**config.mk**
```make
export PLATFORM = asap7
export DESIGN_NAME = control_unit
export DESIGN_NICKNAME = d
export VERILOG_FILES = /design/src/rtl/control_unit.sv
export SDC_FILE = /design/constraint.sdc
export NUM_CORES = 1
export LEC_CHECK = 0
export BUFFER_PORTS_ARGS = -buffer_cell BUFx2_ASAP7_75t_R
export CORE_UTILIZATION = 45
export CORNER = WC
export CTS_BUF_LIST = BUFx16f_ASAP7_75t_R
export CTS_CLUSTER_SIZE = 20
export DETAILED_ROUTE_END_ITERATION = 8
export GPL_TIMING_DRIVEN = 0
export PLACE_DENSITY = 0.76
export SYNTH_ARGS = -nofsm -noshare
export SYNTH_HDL_FRONTEND = slang
export SYNTH_SLANG_ARGS = --single-unit
```
**constraint.sdc**
```tcl
# times in ps, capacitances in fF
create_clock -name clk -period 850 [get_ports clk]
set_input_delay 42.5 -clock clk [delete_from_list [all_inputs] [get_ports clk]]
set_output_delay 42.5 -clock clk [all_outputs]
set_load 10 [all_outputs]
```
**src/rtl/control_unit.sv**
```systemverilog
// Moore sequencer for the single-bus datapath: fetch (T0-T2), opcode-dependent execute (T3-T7),
// and a HALT state that only reset can leave. Memory waits stall indefinitely on mem_ready.
module control_unit (
  input  logic        clk,
  input  logic        reset,
  input  logic [31:0] IR,
  input  logic        Branch,
  input  logic        mem_ready,
  input  logic        stop,
  output logic        PCout,
  output logic        Zlowout,
  output logic        MDRout,
  output logic        Cout,
  output logic        BAout,
  output logic        Rout,
  output logic        MARin,
  output logic        MDRin,
  output logic        IRin,
  output logic        Yin,
  output logic        PCin,
  output logic        Zlowin,
  output logic        Rin,
  output logic        GRA,
  output logic        GRB,
  output logic        GRC,
  output logic        IncPc,
  output logic        CONin,
  output logic        read,
  output logic        write,
  output logic        run,
  output logic [1:0]  mdr_read,
  output logic [3:0]  control
);

  typedef enum logic [4:0] {RST, T0, T1, T2, T3, T4, T5, T6, T7, HALT} state_t;

  state_t     state_reg, state_next, end_state;
  logic [4:0] opcode_reg;
  logic       t1_first_reg;

  logic       is_ld, is_st, is_alu, is_imm, is_br, is_jr, is_jal, is_halt;
  logic [3:0] alu_op;

  // Only the opcode field of IR is used here.
  logic unused_ir;
  assign unused_ir = ^IR[26:0];

  always_ff @(posedge clk or posedge reset) begin
    if (reset) begin
      state_reg    <= RST;
      opcode_reg   <= 5'd0;
      t1_first_reg <= 1'b0;
    end else begin
      state_reg    <= state_next;
      // PCin in T1 must fire only once even if memory stalls the fetch.
      t1_first_reg <= (state_reg == T0);
      if (state_reg == T2)
        opcode_reg <= IR[31:27];
    end
  end

  // Opcode classes; anything not listed falls through to nop behaviour.
  always_comb begin
    is_ld   = 1'b0;
    is_st   = 1'b0;
    is_alu  = 1'b0;
    is_imm  = 1'b0;
    is_br   = 1'b0;
    is_jr   = 1'b0;
    is_jal  = 1'b0;
    is_halt = 1'b0;
    alu_op  = 4'd0;
    case (opcode_reg)
      5'b00000: is_ld = 1'b1;
      5'b00010: is_st = 1'b1;
      5'b00011: begin is_alu = 1'b1; alu_op = 4'd2; end
      5'b00100: begin is_alu = 1'b1; alu_op = 4'd3; end
      5'b00101: begin is_alu = 1'b1; alu_op = 4'd4; end
      5'b00110: begin is_alu = 1'b1; alu_op = 4'd5; end
      5'b01011: begin is_imm = 1'b1; alu_op = 4'd2; end
      5'b01100: begin is_imm = 1'b1; alu_op = 4'd4; end
      5'b01101: begin is_imm = 1'b1; alu_op = 4'd5; end
      5'b10010: is_br   = 1'b1;
      5'b10011: is_jr   = 1'b1;
      5'b10100: is_jal  = 1'b1;
      5'b11011: is_halt = 1'b1;
      default: ;
    endcase
  end

  always_comb begin
    PCout      = 1'b0;
    Zlowout    = 1'b0;
    MDRout     = 1'b0;
    Cout       = 1'b0;
    BAout      = 1'b0;
    Rout       = 1'b0;
    MARin      = 1'b0;
    MDRin      = 1'b0;
    IRin       = 1'b0;
    Yin        = 1'b0;
    PCin       = 1'b0;
    Zlowin     = 1'b0;
    Rin        = 1'b0;
    GRA        = 1'b0;
    GRB        = 1'b0;
    GRC        = 1'b0;
    IncPc      = 1'b0;
    CONin      = 1'b0;
    read       = 1'b0;
    write      = 1'b0;
    mdr_read   = 2'b00;
    control    = 4'd0;
    run        = (state_reg != RST) && (state_reg != HALT);
    end_state  = stop ? HALT : T0;
    state_next = state_reg;

    case (state_reg)
      RST: state_next = T0;
      T0: begin
        PCout = 1'b1; MARin = 1'b1; IncPc = 1'b1; Zlowin = 1'b1;
        state_next = T1;
      end
      T1: begin
        Zlowout = 1'b1; PCin = t1_first_reg; read = 1'b1;
        mdr_read = 2'b01; MDRin = 1'b1;
        if (mem_ready) state_next = T2;
      end
      T2: begin
        MDRout = 1'b1; IRin = 1'b1;
        state_next = T3;
      end
      T3: begin
        if (is_alu || is_imm) begin
          GRB = 1'b1; Rout = 1'b1; Yin = 1'b1; state_next = T4;
        end else if (is_ld || is_st) begin
          GRB = 1'b1; BAout = 1'b1; Yin = 1'b1; state_next = T4;
        end else if (is_br) begin
          GRA = 1'b1; Rout = 1'b1; CONin = 1'b1; state_next = T4;
        end else if (is_jal) begin
          GRB = 1'b1; PCout = 1'b1; Rin = 1'b1; state_next = T4;
        end else if (is_jr) begin
          GRA = 1'b1; Rout = 1'b1; PCin = 1'b1; state_next = end_state;
        end else if (is_halt) begin
          state_next = HALT;
        end else begin
          state_next = end_state;
        end
      end
      T4: begin
        if (is_alu) begin
          GRC = 1'b1; Rout = 1'b1; control = alu_op; Zlowin = 1'b1; state_next = T5;
        end else if (is_imm) begin
          Cout = 1'b1; control = alu_op; Zlowin = 1'b1; state_next = T5;
        end else if (is_ld || is_st) begin
          Cout = 1'b1; control = 4'd2; Zlowin = 1'b1; state_next = T5;
        end else if (is_br) begin
          PCout = 1'b1; Yin = 1'b1; state_next = T5;
        end else if (is_jal) begin
          GRA = 1'b1; Rout = 1'b1; PCin = 1'b1; state_next = end_state;
        end else begin
          state_next = end_state;
        end
      end
      T5: begin
        if (is_alu || is_imm) begin
          Zlowout = 1'b1; GRA = 1'b1; Rin = 1'b1; state_next = end_state;
        end else if (is_ld || is_st) begin
          Zlowout = 1'b1; MARin = 1'b1; state_next = T6;
        end else if (is_br) begin
          Cout = 1'b1; control = 4'd2; Zlowin = 1'b1; state_next = T6;
        end else begin
          state_next = end_state;
        end
      end
      T6: begin
        if (is_ld) begin
          read = 1'b1; mdr_read = 2'b01; MDRin = 1'b1;
          if (mem_ready) state_next = T7;
        end else if (is_st) begin
          GRA = 1'b1; Rout = 1'b1; MDRin = 1'b1; state_next = T7;
        end else if (is_br) begin
          Zlowout = 1'b1; PCin = Branch; state_next = end_state;
        end else begin
          state_next = end_state;
        end
      end
      T7: begin
        if (is_ld) begin
          MDRout = 1'b1; GRA = 1'b1; Rin = 1'b1; state_next = end_state;
        end else if (is_st) begin
          write = 1'b1;
          if (mem_ready) state_next = end_state;
        end else begin
          state_next = end_state;
        end
      end
      HALT: state_next = HALT;
      default: state_next = RST;
    endcase
  end

endmodule

```
After elaboration in Yosys (flattened, before gate mapping)

Index checks and enable logic that the tools add are counted.

Word-level logic and storage cells: 140
Register bits after elaboration: 11
Output and inout port bits: 27
Input port bits: 37

Multiplexer cells: 100
Eq/ne operators: 25
Reduce and logical (&&, ||, !) cells: 12

Operators with widths:

| operator           | number |
|---|---|
| $mux 4             | 17 |
| $mux 1             | 56 |
| $pmux 5 s10        | 1 |
| $eq 5x3->1 const B | 7 |
| $mux 5             | 6 |
| $eq 5x4->1 const B | 5 |
| $eq 5x2->1 const B | 4 |
| $eq 5x5->1 const B | 4 |
| $pmux 1 s3         | 5 |
| $pmux 1 s2         | 7 |
| $pmux 3 s4         | 1 |
| $logic_not 5->1    | 2 |
| $mux 2             | 4 |
| $pmux 4 s2         | 1 |
| $reduce_or 2->1    | 3 |
| $eq 5x1->1 const B | 1 |
| $ne 5x4->1 const B | 1 |
| $pmux 1 s5         | 1 |
| $reduce_bool 5->1  | 1 |
| $ne 4x4->1 const B | 1 |
| $pmux 1 s4         | 1 |
| $reduce_or 4->1    | 1 |
| $ne 3x3->1 const B | 1 |
| $reduce_and 3->1   | 1 |
| other kinds (4)    | 5 |

Depth between registers and ports, before layout

Gate-level depths: netlist of the first run.

Word-level depth: 9
Gate-level depth with buffers: 7
Depth with buffers taken out: 7

Worst setup path before layout of the first run

Ideal clock, no wire load.

Path type: register -> output
From: register state_reg[0]
To: output port Rout
Path slack: 367.8 ps
Cell stages (with the launch flop): 6
Arrival time: 439.7 ps
Path through: DFFASRHQNx1 INVx3 AND4x1 BUFx3 AND4x1 OR3x2

Cells in the longest elaborated chain, start to end: 2

Ends and longest elaborated chain:

| element                  | line | RTL |
|---|---|---|
| start: declaration       | 37   | `state_t state_reg, state_next, end_state;` |
| start signal: assignment | 54   | `state_reg <= state_next;` |
| $eq 5x3->1               | 118  | `case (state_reg)` |
| $pmux 1 s3 *             | 118  |  |
| end: declaration         | 15   | `output logic Rout,` |

Mark *: on every way between the ends. The rest lies on a longest branch, timed or not.

Worst setup path in the final report of the first run

From: register opcode_reg[1]
To: output port GRA

Cells in the longest elaborated chain, start to end: 8

Ends and longest elaborated chain:

| element                          | line     | RTL |
|---|---|---|
| start: declaration               | 38       | `logic [4:0] opcode_reg;` |
| start signal: assignment         | 58       | `opcode_reg <= IR[31:27];` |
| $eq 5x5->1                       | 73       | `case (opcode_reg)` |
| $mux 1                           | 73       |  |
| $mux 1, on equally long branches | 159, 142 |  |
| $mux 1, on equally long branches | n/a      |  |
| $mux 1, on equally long branches | 155, 138 |  |
| $mux 1, on equally long branches | 153, 136 |  |
| $mux 1, on equally long branches | 151, 134 |  |
| $pmux 1 s5 *                     | 118      |  |
| end: declaration                 | 23       | `output logic GRA,` |

Marked as above.

==> results of run 1 <==
logic make-up after synthesis:
logic type,after synthesis,synth area share (%)
compound gates,53,35.9
xor+xnor,2,1.70
buf+inv,32,12.3
flops,10,20.1
other cells,2,0.463
simple gates,59,29.6
placed cells by master (no fill, tap or decap), types with 3 or more instances in the layout:
cell type / netlist / final
INVx1: 12 / 12
AO221x1: 3 / 3
AOI21x1: 4 / 4
OR2x2: 9 / 9
TIEHIx1: 1 / 10
BUFx16f: 0 / 3
DFFASRHQNx1: 10 / 10
AND3x1: 9 / 9
BUFx2: 9 / 42
OA21x2: 11 / 11
OR4x1: 3 / 3
AND4x1: 7 / 7
OR3x1: 4 / 4
BUFx6f: 4 / 4
OAI21x1: 5 / 5
AO211x2: 3 / 3
NOR2x1: 5 / 5
AND2x2: 11 / 11
AO21x1: 10 / 10
NAND2x1: 3 / 3
AO32x1: 3 / 3
OA211x2: 4 / 4
per-layer routing:
layer	part of all wire [%]	wire [microns]	up-vias	global-route usage [%]
M7	0	0	-	0
M6	0	0	0	0
M5	4.4	21	0	3.38
M4	8.8	42	20	2.20
M3	51	240	113	17.4
M2	36	171	948	18.7
M1	-	-	647	-
critical path, stage by stage (launching register included):
cell         delay [ps]
DFFASRHQNx1         123
INVx1                76
AND5x1               82
AOI21x1              21
OAI22x1              26
OR2x2                37
BUFx2                56
how the worst max path moves through the flow:
stage | from | endpoint | cells after the start
after floorplan | state_reg[0] | Rout | 5
after global placement | opcode_reg[1] | GRA | 6
after detailed placement | opcode_reg[1] | GRA | 6
after CTS | opcode_reg[1] | GRA | 6
after global routing | opcode_reg[1] | GRA | 6
final | opcode_reg[1] | GRA | 6
final cells by class:
cell class,count,area [sq um],share of cell area (%)
multi-input combinational,114,12.7,52.8
sequential,10,3.79,15.8
timing repair buffer,33,2.41,10.0
buffer,16,1.53,6.37
tap,46,1.34,5.58
clock buffer,3,0.962,4.00
inverter,16,0.787,3.28
tie,12,0.525,2.18
through the flow:
stage	setup WS [ps]	std cells	power, mW	instance area [sq um]
2_1_floorplan	368	168	0.125	19.3
3_3_place_gp	394	247	0.142	23.1
3_5_place_dp	394	247	0.143	23.1
4_1_cts	338	250	0.168	24.0
5_1_grt	321	250	0.173	24.0
6_report	334	250	0.168	24.0
power groups by stage:
stage                     clock, mW  sequential [mW]  combinational, mW
after global placement            0           0.0237              0.118
after CTS                    0.0244           0.0237              0.120
final                        0.0243           0.0236              0.120
after detailed placement          0           0.0237              0.119
after global routing         0.0248           0.0241              0.124
after floorplan                   0           0.0228              0.102
==> impl_metrics.csv, run 1 <==
group,metric,value,unit
worst_setup_path,path_class,"flip-flop to primary output",
logic_synthesis,synthTopCellsByArea,"DFFASRHQNx1 20%, OA21x2 5.9%, AND2x2 5.1%",
sta,setup-violations-final,0,
floorplan,die_area,71.9,sq um
flow_run,cap_violations,0,
sta,fin_tns_setup,0,ps
power,switching_share,50.0,%
grt,grt_pass1_vias,1630,
floorplan,rows,23,
worst_setup_path,start_kind,"flip-flop",
grt,gr-total-overflow,0,
sta,tightestPinTransition,143,ps
sta,slew_headroom,55.2,%
floorplan,io_pins,64,
clock_network,cts_setup_buffers,0,
clock_network,cts_resized,0,
logic_synthesis,synth_seq_area_share,20.1,%
status,status,"completed",
power,power_frac_seq,14.1,%
sta,maxSlewViolCount,0,
finish,largest_reg_flops,5,
finish,area_growth_syn_to_layout,27.3,%
power,ir_worst_vdd,2030,uV
place,gp_congestion,0.530,
logic_synthesis,ys_warn_count,1,
logic_synthesis,synthCells,158,
clock_network,clk_pin_slew,11,ps
drt,wl_per_cell,1.90,microns
finish,fillCellCount,210,
power,power.internal,0.0837,mW
floorplan,die_w,8.48,microns
place,port_buffers,33,
logic_synthesis,syn-cell-area,18.9,sq um
clock_network,cts_sinks,10,
finish,post-route-util,60.2,%
clock_network,root_buffer,"BUFx16f",
drt,ant_nets,0,
logic_synthesis,synthArstFlopShare,100,%
sta,rsz0062_at_grt,"false",
logic_synthesis,synth_top_area_share,20.1,%
sta,min_period_over_period,60.7,%
sta,fmax,1940,MHz
clock_network,ctsHtreeMaxLevel,1,
finish,drive_gt1_share,52.5,%
worst_setup_path,cp.required,808,ps
floorplan,initial_core_util,47.3,%
finish,nets,243,
worst_setup_path,reg2reg_slack,410,ps
logic_synthesis,synth_area_leader_cell,"DFFASRHQNx1",
clock_network,cts_buffers,3,
worst_setup_path,r2r_end,"state_reg[3]",
drt,drt_iter0_markers,61,
worst_setup_path,critPathCaptureType,"primary output",
place,dpl.hpwl,366,microns
floorplan,core,39.9,sq um
power,p_switching,0.0840,mW
sta,whs,32.7,ps
worst_setup_path,ff2ff_path_depth,5,
drt,viasPerCell,6.91,
clock_network,postCtsHoldBufs,0,
logic_synthesis,synthTopCellsByCount,"12 x INVx1, 11 x AND2x2, 11 x OA21x2, 10 x AO21x1, 10 x DFFASRHQNx1",
sta,finClkSkew,1.33,ps
grt,grt_max_degree,11,
drt,via_count,1728,
drt,drtPass1Iterations,3,
grt,grt_pass1_wl,759,microns
hold_path,hold_class,"input port to async pin",
power,p_leak,317,nW
sta,hold_viol,0,
power,clkPwrFrac,14.5,%
clock_network,cts_tree,"done",
drt,routed_wl,475,microns
logic_synthesis,synthFlopType,"DFFASRHQNx1",
logic_synthesis,avgSynthCellArea,0.120,sq um
floorplan,die_h,8.48,microns
power,powerDensity,6990,nW/um^2
drt,drc,0,
logic_synthesis,synth_seq_cells,10,
worst_setup_path,r2r-start,"opcode_reg[1]",
finish,antennaDiodeCount,0,
logic_synthesis,synth_cell_types,39,
grt,track_usage,8.55,%
worst_setup_path,crit_arrival,473,ps
worst_setup_path,path_max_fanout,7,
clock_network,insertion_delay,48,ps
clock_network,clockBufferDepth,2,
logic_synthesis,synth_most_common_cell,"INVx1",
sta,period_minus_slack,516,ps
power,combPwrFrac,71.5,%
(Power assumes the default switching activity.)
==> run 2, diff against run 1 <==
- PLACE_DENSITY: 0.76 -> 0.79
- clock period: 850 -> 420 ps (I/O delays scaled with it)
==> run 2 against run 1 <==
  * The run now ends with setup timing unresolved
  * Utilization is 13 points higher
  * Combinational power increased to 2.6 times the previous value
  * Register-to-register slack got worse by 420 ps
  * Clock power is 100% higher
  * Sequential cell count unchanged
  * Via count increased by 12%
  * Critical endpoint unchanged
  * Largest cell class unchanged
==> impl_metrics.csv, run 2 (synthesis results as in run 1) <==
group,metric,value,unit
sta,maxSlewViolCount,0,
sta,period_minus_slack,451,ps
grt,gr-max-usage-layer,"M2",
power,clkPwrFrac,12.0,%
worst_setup_path,reg2reg_slack,-8,ps
drt,via_count,1936,
hold_path,hold_class,"input port to async pin",
sta,slew_headroom,54.5,%
floorplan,die_w,8.48,microns
floorplan,initial_core_util,47.3,%
sta,hold_viol,0,
floorplan,io_pins,64,
power,p_leak,467,nW
grt,grt_pass1_wl,859,microns
power,p_total,0.411,mW
place,dp_cells,247,
finish,largest_reg_flops,5,
clock_network,clockBufferDepth,2,
floorplan,die_area,71.9,sq um
drt,routed_wl,590,microns
clock_network,clk_pin_slew,12,ps
worst_setup_path,cp.required,399,ps
place,gp_congestion,0.515,
worst_setup_path,r2r-start,"opcode_reg[1]",
power,powerDensity,14100,nW/um^2
sta,min_period_over_period,107,%
clock_network,root_buffer,"BUFx16f",
worst_setup_path,path_class,"flip-flop to primary output",
floorplan,core,39.9,sq um
sta,fmax,2220,MHz
clock_network,cts_sinks,10,
finish,finalNonFillerCells,285,
grt,grt_pass1_vias,1721,
drt,wl_per_cell,2.07,microns
worst_setup_path,r2r_end,"state_reg[0]",
drt,drt_iter0_markers,58,
place,dpl.hpwl,350,microns
power,power_frac_seq,11.5,%
worst_setup_path,cp_slowest_cell,"DFFASRHQNx1",
sta,setup-violations-final,11,
sta,tightestPinTransition,146,ps
clock_network,cts_buffers,3,
worst_setup_path,critPathCaptureType,"primary output",
grt,grt_max_degree,11,
drt,drtPass1Iterations,3,
status,status,"complete, but fails checks",
worst_setup_path,cpPeakStageDelay,93,ps
finish,area_growth_syn_to_layout,54.4,%
worst_setup_path,crit_arrival,430,ps
finish,drive_gt1_share,63.2,%
drt,viasPerCell,6.79,
worst_setup_path,path_buf_inv,2,
sta,worst_slack,-31.0,ps
grt,grtUsagem4,3.45,%
clock_network,postCtsHoldBufs,0,
finish,final_cell_mix,"43 x BUFx2, 26 x BUFx6f, 12 x BUFx3",
power,p_switching,0.192,mW
grt,track_usage,9.83,%
floorplan,rows,23,
place,port_buffers,33,
power,ir_worst_vdd,4970,uV
power,combPwrFrac,76.5,%
status,failed_checks,"setup timing",
worst_setup_path,start_kind,"flip-flop",
worst_setup_path,path_max_fanout,5,
sta,rsz0062_at_grt,"true",
worst_setup_path,cp.depth,7,
sta,finClkSkew,1.63,ps
power,switching_share,46.8,%
floorplan,die_h,8.48,microns
drt,drc,0,
finish,nets,278,
clock_network,cts_tree,"done",
power,power.internal,0.218,mW
finish,post-route-util,73.1,%
drt,ant_nets,0,
place,pre_cts_ws,-15.0,ps
flow_run,cap_violations,0,
clock_network,insertion_delay,49,ps
finish,antennaDiodeCount,0,
grt,m2_usage,22.6,%
clock_network,ctsHtreeMaxLevel,1,
finish,final_common_cell,"BUFx2",
worst_setup_path,ff2ff_path_depth,8,
grt,grtUsagem3,20.1,%
worst_setup_path,cp_top_family,"compound AO/OA/AOI/OAI gates",
worst_setup_path,crit_chain,"BUFx6f -> AND2x4 -> OA21x2 -> OA21x2 -> AO32x1 -> OR2x2 -> BUFx6f",
grt,gr-total-overflow,0,
==> run 2: changes by cell type in the layout (fill, tap and decap cells not counted), moves of 3 or more <==
| cell | change |
|---|---|
| AND3x1 | -3 |
| BUFx6f | +22 |
| INVx1 | -3 |
| BUFx3 | +10 |
| INVx4 | +3 |
==> run 2: through the flow <==
step	TNS (ps)	area [sq um]	hold slack (ps)
floorplan	-7.39	19.4	25.6
global placement	-86.9	23.2	63.5
detailed placement	-57.9	23.2	65.8
CTS	-122	27.9	13.9
global route	-276	29.2	17.4
finish	-199	29.2	12.4
==> run 2: worst max path at each step <==
| stage | slack, ps | endpoint | startpoint |
|---|---|---|---|
| global placement | -19 | GRA | opcode_reg[1] |
| detailed placement | -15 | GRA | opcode_reg[1] |
| CTS | -23 | Zlowout | opcode_reg[0] |
| finish | -31 | GRA | opcode_reg[0] |
| floorplan | -7 | Rout | state_reg[0] |
| global route | -35 | GRA | opcode_reg[0] |
==> run 2: worst reg2reg max path, stage delays in order, from the launching register on <==
cell         delay [ps]
DFFASRHQNx1         113
BUFx3                49
INVx4                17
BUFx6f               27
AND5x2               47
OAI21x1              36
BUFx3                42
AOI211x1             24
AO31x2               41
==> run 2: power by group through the flow <==
| stage | registers (mW) | clock network, mW | logic [mW] |
|---|---|---|---|
| 2_1_floorplan | 0.0462 | 0 | 0.209 |
| 3_3_place_gp | 0.0479 | 0 | 0.242 |
| 3_5_place_dp | 0.0478 | 0 | 0.242 |
| 4_1_cts | 0.0465 | 0.0493 | 0.293 |
| 5_1_grt | 0.0477 | 0.0508 | 0.322 |
| 6_report | 0.0472 | 0.0494 | 0.314 |
==> run 2: cell type report <==
class                      count  area (sq um)
timing repair buffer          68          6.46
sequential                    10          3.79
multi-input combinational    114          13.3
tap                           46          1.34
clock buffer                   3         0.962
inverter                      16         0.904
buffer                        16          1.87
tie                           12         0.525
fill                         167          10.7
==> run 2: layer usage <==
metal / up-vias / routed length [microns] / part of all wire, %
M2: 1021 / 203 / 34
M5: 0 / 8 / 1.4
M3: 179 / 297 / 50
M7: - / 0 / 0
M1: 717 / - / -
M4: 19 / 80 / 14
M6: 0 / 0 / 0
==> run 2: timing repair <==
item / in CTS / in global routing
cloned: 1 / 0
endpoints found under the setup margin: 23 / 22
hold endpoints to repair: 0 / 0
resized for setup: 57 / 23
pin swaps: 13 / 11
setup buffers: 26 / 10
==> run 3, diff against run 2 <==
- CORE_ASPECT_RATIO: default -> 0.7
==> run 3 against run 2 <==
  * The flow still finishes with violations (setup timing)
  * Global-route usage decreased by 0.58 points
  * Design area is 2.4% lower
  * Sequential power decreased by 3%
  * Hold slack gained 0.40 ps
  * First-iteration DRC count down 5.2%
  * Power shrank 0.95%
  * Maximum frequency barely moved
  * Clock power rose by 3%
  * Sequential share of layout area is 0.32 points higher
  * Via count grew 1.9%
  * Register-to-register slack better by 15 ps
  * Die area up 0.58%
  * Critical path type unchanged
  * Largest cell class unchanged
  * Highest routed layer unchanged
==> impl_metrics.csv, run 3 (synthesis results as in run 1) <==
group,metric,value,unit
sta,worst_slack,-31.2,ps
sta,rsz0062_at_grt,"true",
sta,tightestPinTransition,151,ps
sta,period_minus_slack,451,ps
floorplan,io_pins,64,
status,failed_checks,"setup timing",
drt,drt_iter0_markers,55,
sta,setup-violations-final,11,
clock_network,cts_tree,"done",
clock_network,clockBufferDepth,2,
worst_setup_path,cpPeakStageDelay,93,ps
worst_setup_path,r2r_end,"state_reg[3]",
place,placed_area,23.0,sq um
power,p_leak,458,nW
worst_setup_path,path_max_fanout,5,
clock_network,cts_buffers,3,
grt,grt_max_degree,11,
place,dpl.hpwl,367,microns
grt,grt_pass1_vias,1762,
power,powerDensity,14300,nW/um^2
drt,routed_wl,612,microns
finish,drive_gt1_share,61.6,%
worst_setup_path,critPathCaptureType,"primary output",
drt,drtPass1Iterations,2,
finish,postLayoutCellArea,28.5,sq um
power,p_total,0.407,mW
clock_network,ctsHtreeMaxLevel,1,
finish,final_cell_mix,"44 x BUFx2, 24 x BUFx6f, 11 x INVx1, 11 x OA21x2",
worst_setup_path,cp_top_family,"compound AO/OA/AOI/OAI gates",
worst_setup_path,start_kind,"flip-flop",
clock_network,clk_pin_slew,12,ps
clock_network,insertion_delay,49,ps
worst_setup_path,cp_slowest_cell,"DFFASRHQNx1",
grt,grt_pass1_wl,874,microns
flow_run,cap_violations,0,
finish,largest_reg_flops,5,
floorplan,die_h,7.42,microns
drt,drc,0,
power,ir_worst_vdd,4220,uV
hold_path,hold_class,"input port to async pin",
sta,hold_viol,0,
finish,antennaDiodeCount,0,
drt,viasPerCell,7.17,
place,dp_cells,239,
finish,nets,275,
sta,finClkSkew,1.28,ps
sta,fmax,2220,MHz
finish,area_growth_syn_to_layout,50.7,%
sta,maxSlewViolCount,0,
floorplan,die_w,9.74,microns
worst_setup_path,path_class,"flip-flop to primary output",
status,status,"complete, but fails checks",
sta,min_period_over_period,107,%
sta,slew_headroom,52.8,%
drt,ant_nets,0,
floorplan,core,39.3,sq um
worst_setup_path,path_buf_inv,2,
drt,wl_per_cell,2.23,microns
worst_setup_path,crit_chain,"BUFx6f -> AND2x4 -> OA21x2 -> OA21x2 -> OR2x2 -> AO221x1 -> BUFx6f",
worst_setup_path,cp.required,399,ps
grt,track_usage,9.26,%
clock_network,cts_sinks,10,
worst_setup_path,reg2reg_slack,8,ps
finish,finalNonFillerCells,275,
place,port_buffers,33,
finish,final_common_cell,"BUFx2",
clock_network,root_buffer,"BUFx16f",
floorplan,rows,19,
grt,gr-total-overflow,0,
worst_setup_path,ff2ff_path_depth,7,
floorplan,die_area,72.3,sq um
drt,via_count,1972,
worst_setup_path,crit_arrival,430,ps
floorplan,initial_core_util,48.0,%
worst_setup_path,r2r-start,"opcode_reg[0]",
place,gp_congestion,0.522,
==> run 3: per-stage QoR <==
stage / setup TNS [ps] / utilization, % / hold slack [ps] / setup WS, ps
after floorplan: -7.39 / - / 25.6 / -7.39
after global placement: -82.3 / 58.4 / 64.4 / -17.4
after detailed placement: -115 / 58.4 / 67.6 / -20.0
after CTS: -104 / 68.3 / 14.8 / -18.3
after global routing: -275 / 72.3 / 15.6 / -35.0
final: -223 / 72.3 / 12.8 / -31.2
==> run 3: final cells by class <==
| type | instances | area [sq um] |
|---|---|---|
| sequential | 10 | 3.79 |
| multi-input combinational | 114 | 13.2 |
| timing repair inverter | 1 | 0.0437 |
| tie | 12 | 0.525 |
| clock buffer | 3 | 0.962 |
| fill | 184 | 10.9 |
| clock inverter | 1 | 0.0583 |
| buffer | 16 | 1.95 |
| tap | 38 | 1.11 |
| timing repair buffer | 64 | 5.92 |
| inverter | 16 | 0.860 |
==> run 3: power by group <==
| group | leakage, nW | switching [mW] | internal (mW) | total [mW] |
|---|---|---|---|---|
| logic | 411 | 0.173 | 0.137 | 0.310 |
| clock network | 21.9 | 0.0121 | 0.0390 | 0.0511 |
| registers | 24.4 | 0.00840 | 0.0376 | 0.0460 |
==> run 3: how the worst max path moves through the flow <==
stage | startpoint | endpoint | slack [ps] | cells after the start
6_report | opcode_reg[0] | Zlowout | -31 | 7
5_1_grt | opcode_reg[0] | Zlowout | -35 | 7
4_1_cts | opcode_reg[3] | Rout | -18 | 7
3_5_place_dp | opcode_reg[1] | GRA | -20 | 6
3_3_place_gp | opcode_reg[1] | GRA | -17 | 6
2_1_floorplan | state_reg[0] | Rout | -7 | 5
==> run 3: per-layer routing <==
| layer | global-route usage [%] | wire (microns) | part of all wire [%] | vias to the layer above |
|---|---|---|---|---|
| M2 | 22.3 | 216 | 35 | 1036 |
| M5 | 1.75 | 15 | 2.5 | 0 |
| M1 | - | - | - | 712 |
| M7 | 0 | 0 | 0 | - |
| M4 | 4.00 | 103 | 17 | 16 |
| M3 | 17.0 | 277 | 45 | 208 |
| M6 | 0 | 0 | 0 | 0 |
==> run 3: repair_timing <==
| item | 4_1_cts | 5_1_grt |
|---|---|---|
| setup buffers | 18 | 11 |
| pin swaps | 10 | 11 |
| hold buffers | 0 | 0 |
| endpoints found under the setup margin | 22 | 20 |
| gates cloned | 1 | 2 |
| resized for setup | 54 | 16 |
==> run 3: worst reg2reg max path, delay by kind of cell (launching register included) <==
family	cells	stage delay (ps)
AOI/OAI and AO/OA	4	180
buffers and inverters	2	75
DFF	1	93
and+or+nand+nor	1	33
